`config.mk`:
```
export PLATFORM = asap7
export DESIGN_NAME = serial_word_link
export DESIGN_NICKNAME = d
export VERILOG_FILES = /design/src/rtl/serial_word_link.sv
export SDC_FILE = /design/constraint.sdc
export NUM_CORES = 1
export LEC_CHECK = 0
export BUFFER_PORTS_ARGS = -buffer_cell BUFx4_ASAP7_75t_R
export CAP_MARGIN = 20
export CORE_MARGIN = 1
export CORE_UTILIZATION = 61
export CORNER = TC
export CTS_CLUSTER_SIZE = 40
export DETAILED_ROUTE_END_ITERATION = 12
export PLACE_DENSITY = 0.85
export SLEW_MARGIN = 20
export SYNTH_ARGS = -nofsm -noshare
export SYNTH_HDL_FRONTEND = slang
export SYNTH_SLANG_ARGS = --single-unit
```
`constraint.sdc`:
```
# times in ps, capacitances in fF
create_clock -name clk -period 331 [get_ports clk]
set_input_delay 66.2 -clock clk [delete_from_list [all_inputs] [get_ports clk]]
set_output_delay 66.2 -clock clk [all_outputs]
set_load 0.5 [all_outputs]
```
`src/rtl/serial_word_link.sv`:
```
// Word-level front/back end for a single-bit serial processing element:
// shifts a word out LSB-first, then reassembles the returned serial stream.
module serial_word_link #(
  parameter int WIDTH   = 8,
  parameter int RET_LAT = 1
) (
  input  logic             clk,
  input  logic             reset,
  input  logic             in_valid,
  output logic             in_ready,
  input  logic [WIDTH-1:0] in_data,
  output logic             ser_clr,
  output logic             ser_out,
  input  logic             ser_in,
  output logic             out_valid,
  output logic [WIDTH-1:0] out_data,
  output logic             busy
);

  typedef enum logic [2:0] {IDLE, CLR, SHIFT, DRAIN, DONE} state_t;

  localparam int CW = $clog2(WIDTH + RET_LAT);
  localparam logic [CW-1:0] LAST_BIT   = CW'(WIDTH - 1);
  localparam logic [CW-1:0] LAST_DRAIN = CW'(RET_LAT - 1);

  state_t             state, state_next;
  logic [CW-1:0]      cnt;
  logic [WIDTH-1:0]   shreg;
  logic [WIDTH-1:0]   cap;
  logic [WIDTH-1:0]   cap_next;
  logic [RET_LAT-1:0] dly;
  logic               strobe;
  logic               cap_en;

  always_ff @(posedge clk) begin
    if (reset) state <= IDLE;
    else       state <= state_next;
  end

  always_comb begin
    state_next = state;
    in_ready   = 1'b0;
    ser_clr    = 1'b0;
    ser_out    = 1'b0;
    out_valid  = 1'b0;
    busy       = 1'b1;
    strobe     = 1'b0;
    case (state)
      IDLE: begin
        busy     = 1'b0;
        in_ready = !reset;
        if (in_valid) state_next = CLR;
      end
      CLR: begin
        ser_clr    = 1'b1;
        state_next = SHIFT;
      end
      SHIFT: begin
        ser_out = shreg[0];
        strobe  = 1'b1;
        if (cnt == LAST_BIT) state_next = DRAIN;
      end
      DRAIN: begin
        if (cnt == LAST_DRAIN) state_next = DONE;
      end
      DONE: begin
        out_valid  = 1'b1;
        state_next = IDLE;
      end
      default: state_next = IDLE;
    endcase
  end

  // The bit strobe travels through the same latency as the downstream loop,
  // so the capture register only samples ser_in when a returned bit is due.
  assign cap_en   = dly[RET_LAT-1];
  assign cap_next = cap_en ? {ser_in, cap[WIDTH-1:1]} : cap;

  always_ff @(posedge clk) begin
    if (reset) begin
      cnt      <= '0;
      shreg    <= '0;
      cap      <= '0;
      dly      <= '0;
      out_data <= '0;
    end else begin
      dly[0] <= strobe;
      for (int i = 1; i < RET_LAT; i++) dly[i] <= dly[i-1];
      cap <= cap_next;
      case (state)
        IDLE: begin
          if (in_valid) shreg <= in_data;
        end
        CLR: begin
          cnt <= '0;
          cap <= '0;
        end
        SHIFT: begin
          shreg <= shreg >> 1;
          cnt   <= (cnt == LAST_BIT) ? '0 : cnt + 1'b1;
        end
        DRAIN: begin
          cnt <= cnt + 1'b1;
          // The last returned bit arrives on this edge, so take it directly.
          if (cnt == LAST_DRAIN) out_data <= cap_next;
        end
        default: ;
      endcase
    end
  end

endmodule

```
==> run_results.csv, run 1 <==
group,metric,value,unit
status,outcome,"complete, no violations",
cts,clock-sinks,32,
drt,drtAntennaViolNets,0,
yosys,yosys.area.top_type,"DFFHQNx1",
finish,mostFrequentLayoutCells,"32 x DFFHQNx1, 24 x BUFx4, 21 x INVx1",
finish,syn_to_final_growth,14.91,%
finish,final_nets,203,
yosys,synth-seq-cells,32,
critical_path,slowest_delay,80,ps
yosys,yosys-top-cells-area,"DFFHQNx1 41%, OA21x2 8.0%, OA211x2 7.6%",
finish,drive_above_1_share,39.06,%
placement,gp_congestion,0.4859,
critical_path,worst_r2r_endpoint,"shreg[6]",
drt,wl_m4,29,um
yosys,synthDistinctLibCells,28,
min_path,hold_class,"in2reg",
placement,dp_cells,228,
floorplan,rows,22,
cts,cts_resized,0,
critical_path,cpMaxStageDelayCell,"DFFHQNx1",
grt,grt_max_degree,18,
grt,grt.m4_usage,3.308,%
critical_path,worstPathCellList,"NAND2x1 -> OR2x4 -> NOR2x1 -> BUFx4",
critical_path,rr_worst_depth,5,
critical_path,critical_path.max_fanout,7,
finish,final_cells,236,
grt,grt_first_pass_wirelength,624,um
drt,post_drt_wl_per_cell,1.534,um
sta,post-route-period-util,95.11,%
cts,cts_buffer_depth,2,
drt,routed_wl,362,um
grt,grt.busiest_layer,"M2",
placement,numPortBuffers,24,
power,power_leakage,23.82,nW
sta,setup_ws,16.20,ps
critical_path,cp-startpoint,"state[1]",
yosys,synthCells,170,
finish,final_common_cell,"DFFHQNx1",
grt,m2_usage,15.93,%
cts,cts.clk_slew.worst_paths,31,ps
drt,drt_iter0_drc,17,
critical_path,r2r_slack,74,ps
drt,avgViaCountPerCell,6.530,
critical_path,cp.required,265,ps
sta,rsz0062_at_grt,"no",
critical_path,endpoint_kind,"output pin",
yosys,synth-seq-area-share,40.79,%
floorplan,start_util,63.68,%
yosys,syn_nets,182,
sta,hold_viol,0,
yosys,synth_top_area_share,40.79,%
finish,fill_cells,183,
grt,grt_usage,7.256,%
floorplan,coreArea,35.93,um^2
drt,route.detailed.drc,0,
sta,setup_viol,0,
critical_path,critPathBufInv,1,
yosys,synthesis.area,22.88,um^2
yosys,synth_area_per_cell,0.1346,um^2
critical_path,critPathTopFamily,"simple AND/OR/NAND/NOR gates",
drt,route.vias.total,1541,
critical_path,cp.depth,4,
cts,cts_tree,"built",
grt,grt_use_m3,13.67,%
sta,fin_crit,314.8,ps
cts,root_buffer,"BUFx2",
finish,antenna_cells,0,
sta,fin_skew,3.915,ps
cts,cts_htree_levels,2,
drt,firstDrtPassIters,4,
floorplan,die_x,8.123,um
floorplan,dieArea,65.98,um^2
critical_path,path_class,"reg2out",
cts,cts_setup_buffers,0,
power,cellPowerDensity,10770,nW/um^2
drt,dr_wl_m3,174,um
cts,hold_buffers,0,
placement,post-place-ws,75.85,ps
critical_path,arrival,249,ps
critical_path,worstSetupStartpointType,"flip-flop",
critical_path,reg2reg_from,"state[2]",
drt,m2_length,146,um
sta,fmax,3177,MHz
job,cap_violations,0,
sta,slew_headroom,68.81,%
yosys,yosysWarningCount,1,
sta,slew_viol_final,0,
floorplan,chipHeight,8.123,um
sta,setup_tns,0,ps
sta,tightestPinTransition,99.82,ps
placement,dp_hpwl,266.7,um
grt,grt_pass1_vias,1482,
critical_path,worstSetupEndpoint,"in_ready",
power,ir_worst_vdd,0.003611,V
grt,gr-total-overflow,0,
cts,cts_buffers,5,
floorplan,boundaryPins,25,
cts,clock_latency,50,ps
-- how the worst min path moves through the flow --
stage                     startpoint     endpoint  slack (ps)  cells past startpoint
after floorplan             shreg[1]     shreg[1]          58                      1
after global placement      shreg[1]     shreg[1]          61                      1
after detailed placement    shreg[3]     shreg[3]          61                      1
after CTS                      reset       cnt[2]          44                      2
after global routing           reset  out_data[7]          45                      2
final                          reset  out_data[7]          46                      2
-- layer usage --
layer | vias to the layer above | part of all wire, %
M7 | - | 0
M6 | 0 | 0
M3 | 76 | 48
M5 | 0 | 3.0
M2 | 826 | 40
M1 | 621 | -
M4 | 18 | 8.0
-- final cells by class --
class / instances / area, um^2 / area share (%)
sequential: 32 / 9.331 / 35.50
clock buffer: 7 / 0.6415 / 2.440
multi-input combinational: 103 / 11.26 / 42.82
timing repair buffer: 26 / 2.624 / 9.983
clock inverter: 1 / 0.07290 / 0.2773
inverter: 23 / 1.079 / 4.104
tap: 44 / 1.283 / 4.881
-- stage by stage --
stage	total power, mW	instance area, um^2	hold slack (ps)	utilization, %
2_1_floorplan	0.2074	22.88	58.11	-
3_3_place_gp	0.2151	25.57	60.82	71.19
3_5_place_dp	0.2169	25.57	61.02	71.19
4_1_cts	0.2838	26.29	43.68	73.17
5_1_grt	0.2905	26.29	44.56	73.17
6_report	0.2830	26.29	45.85	73.17
-- registers in the layout, summed over array words and instances, names as in the netlist --
signal and cells:
state 3, cap 8, cnt 4, shreg 8
out_data 8, cap_en 1
-- Yosys cell counts (all sizes together) --
master,instances
DFFHQN,32
INV,23
NAND2,18
OA21,18
NOR2,16
OA211,15
BUF,12
AOI221,7
AO21,5
OR3,4
AND3,3
AND4,3
AND2,2
AOI211,2
AOI21,2
NOR3,2
OR4,2
AND5,1
AO22,1
OAI21,1
OR2,1
-- power breakdown --
part / internal, mW / leakage [nW] / switching, mW
combinational: 0.0342 / 15.9 / 0.0366
sequential: 0.131 / 7.10 / 0.0103
clock: 0.0321 / 0.793 / 0.0388
-- kinds of logic after synthesis --
group	count (synthesis)	share of synthesized area (%)
buf+inv	35	10.01
simple gates	52	21.73
compound gates	51	27.47
flops	32	40.79
-- worst register-to-register path, delay by kind of cell (launching register included) --
family,cells,stage delay (ps)
AO/OA/AOI/OAI,2,52
buffers and inverters,2,53
flip-flops,1,97
AND/OR/NAND/NOR,1,41
Power figures use the tool's default switching activity.
==> inputs of run 2 (changes only) <==
- RECOVER_POWER: default -> 25
- SLEW_MARGIN: 20 -> default
==> run 2 against run 1 <==
Worst setup slack lost 0.35 ps. Clock skew is essentially flat. Critical path type unchanged. Largest power group unchanged. Largest cell class unchanged. Global-route usage is the same. Register-to-register slack lost 38 ps.
==> run_results.csv, run 2 (synthesized netlist as in run 1, its figures left out) <==
group,metric,value,unit
status,outcome,"complete, no violations",
placement,dp_cells,228,
cts,clock-sinks,32,
drt,avgViaCountPerCell,6.496,
cts,cts_buffers,5,
drt,post_drt_wl_per_cell,1.547,um
drt,firstDrtPassIters,2,
grt,grt_usage,7.256,%
drt,drtAntennaViolNets,0,
finish,regArea,9.331,um^2
finish,postLayoutCoreUtil,72.77,%
grt,grt_pass1_vias,1482,
sta,rsz0062_at_grt,"no",
cts,root_buffer,"BUFx2",
critical_path,slowest_delay,79,ps
sta,fin_skew,3.919,ps
finish,antenna_cells,0,
power,cellPowerDensity,10810,nW/um^2
drt,route.detailed.drc,0,
cts,hold_buffers,0,
floorplan,coreArea,35.93,um^2
grt,grt_first_pass_wirelength,624,um
critical_path,worstSetupStartpointType,"flip-flop",
placement,post-place-ws,75.85,ps
floorplan,dieArea,65.98,um^2
cts,cts_resized,0,
floorplan,chipHeight,8.123,um
cts,cts_buffer_depth,2,
floorplan,die_x,8.123,um
finish,multi_input_area,11.14,um^2
placement,dp_hpwl,266.7,um
sta,hold_viol,0,
drt,drt_iter0_drc,36,
sta,fin_crit,315.2,ps
critical_path,endpoint_kind,"output pin",
sta,slew_viol_final,0,
cts,cts_htree_levels,2,
critical_path,arrival,249,ps
floorplan,rows,22,
finish,final_common_cell,"DFFHQNx1",
finish,drive_above_1_share,38.02,%
finish,final_cells,236,
placement,placed_cell_area,25.57,um^2
sta,tightestPinTransition,143.5,ps
finish,syn_to_final_growth,14.28,%
critical_path,worstPathCellList,"NAND2x1 -> OR2x4 -> NOR2x1 -> BUFx4",
placement,numPortBuffers,24,
critical_path,critical_path.max_fanout,7,
finish,mostFrequentLayoutCells,"32 x DFFHQNx1, 24 x BUFx4, 22 x INVx1",
critical_path,cp.required,265,ps
job,cap_violations,0,
cts,clock_latency,51,ps
critical_path,path_class,"reg2out",
power,power_leakage,23.54,nW
critical_path,cpMaxStageDelayCell,"DFFHQNx1",
power,power,282.5,uW
sta,slew_headroom,55.14,%
sta,setup_viol,0,
grt,gr-total-overflow,0,
drt,routed_wl,365,um
finish,final_nets,203,
sta,hold_ws,45.52,ps
finish,final_cell_area,26.14,um^2
sta,post-route-period-util,95.21,%
cts,cts_tree,"built",
min_path,hold_class,"in2reg",
grt,grt_max_degree,18,
sta,fmax,3173,MHz
floorplan,boundaryPins,25,
power,ir_worst_vdd,0.003598,V
sta,setup_ws,15.85,ps
drt,route.vias.total,1533,
cts,cts.clk_slew.worst_paths,30,ps
finish,largestRegisters,"cap: 8 flops, out_data: 8 flops, shreg: 8 flops",
placement,gp_congestion,0.4859,
sta,setup_tns,0,ps
finish,fill_cells,187,
floorplan,start_util,63.68,%
cts,cts_setup_buffers,0,
[run 2: cell count changes in the layout (fill, tap and decap cells not counted)]
| cell | previous run | this run |
|---|---|---|
| INVx1 | 21 | 22 |
| INVx2 | 1 | 0 |
| BUFx2 | 6 | 7 |
| BUFx3 | 2 | 1 |
| AND3x1 | 2 | 3 |
| AND3x4 | 1 | 0 |
[run 2: final timing paths]
path                                from           to  slack (ps)  cells after the start
worst max register to register    cnt[0]  out_data[1]          36                      4
worst max-delay path            state[1]     in_ready          16                      4
worst min register to register  shreg[3]     shreg[3]          61                      1
worst min-delay path               reset       cnt[2]          46                      2
[run 2: area by class of cell]
class                      instances  area share (%)
multi-input combinational        103           42.61
sequential                        32           35.69
timing repair buffer              26           9.983
tap                               44           4.908
inverter                          23           4.071
clock buffer                       7           2.454
clock inverter                     1          0.2789
[run 2: metal layers]
layer | vias to the layer above | track usage [%] | wire length [um]
M7 | - | 0 | 0
M6 | 0 | 0 | 0
M5 | 0 | 2.687 | 12
M4 | 21 | 3.308 | 27
M3 | 71 | 13.67 | 175
M2 | 820 | 15.93 | 150
M1 | 621 | - | -
[run 2: power by group]
group          switching (mW)  internal, mW
Sequential             0.0102         0.131
Clock                  0.0389        0.0321
Combinational          0.0365        0.0338
[run 2: worst max-delay path: cells and delay by family, from the launching register on]
kind,cells,cell delay (ps)
buffers and inverters,1,28
flip-flops,1,79
AND/OR/NAND/NOR,3,91
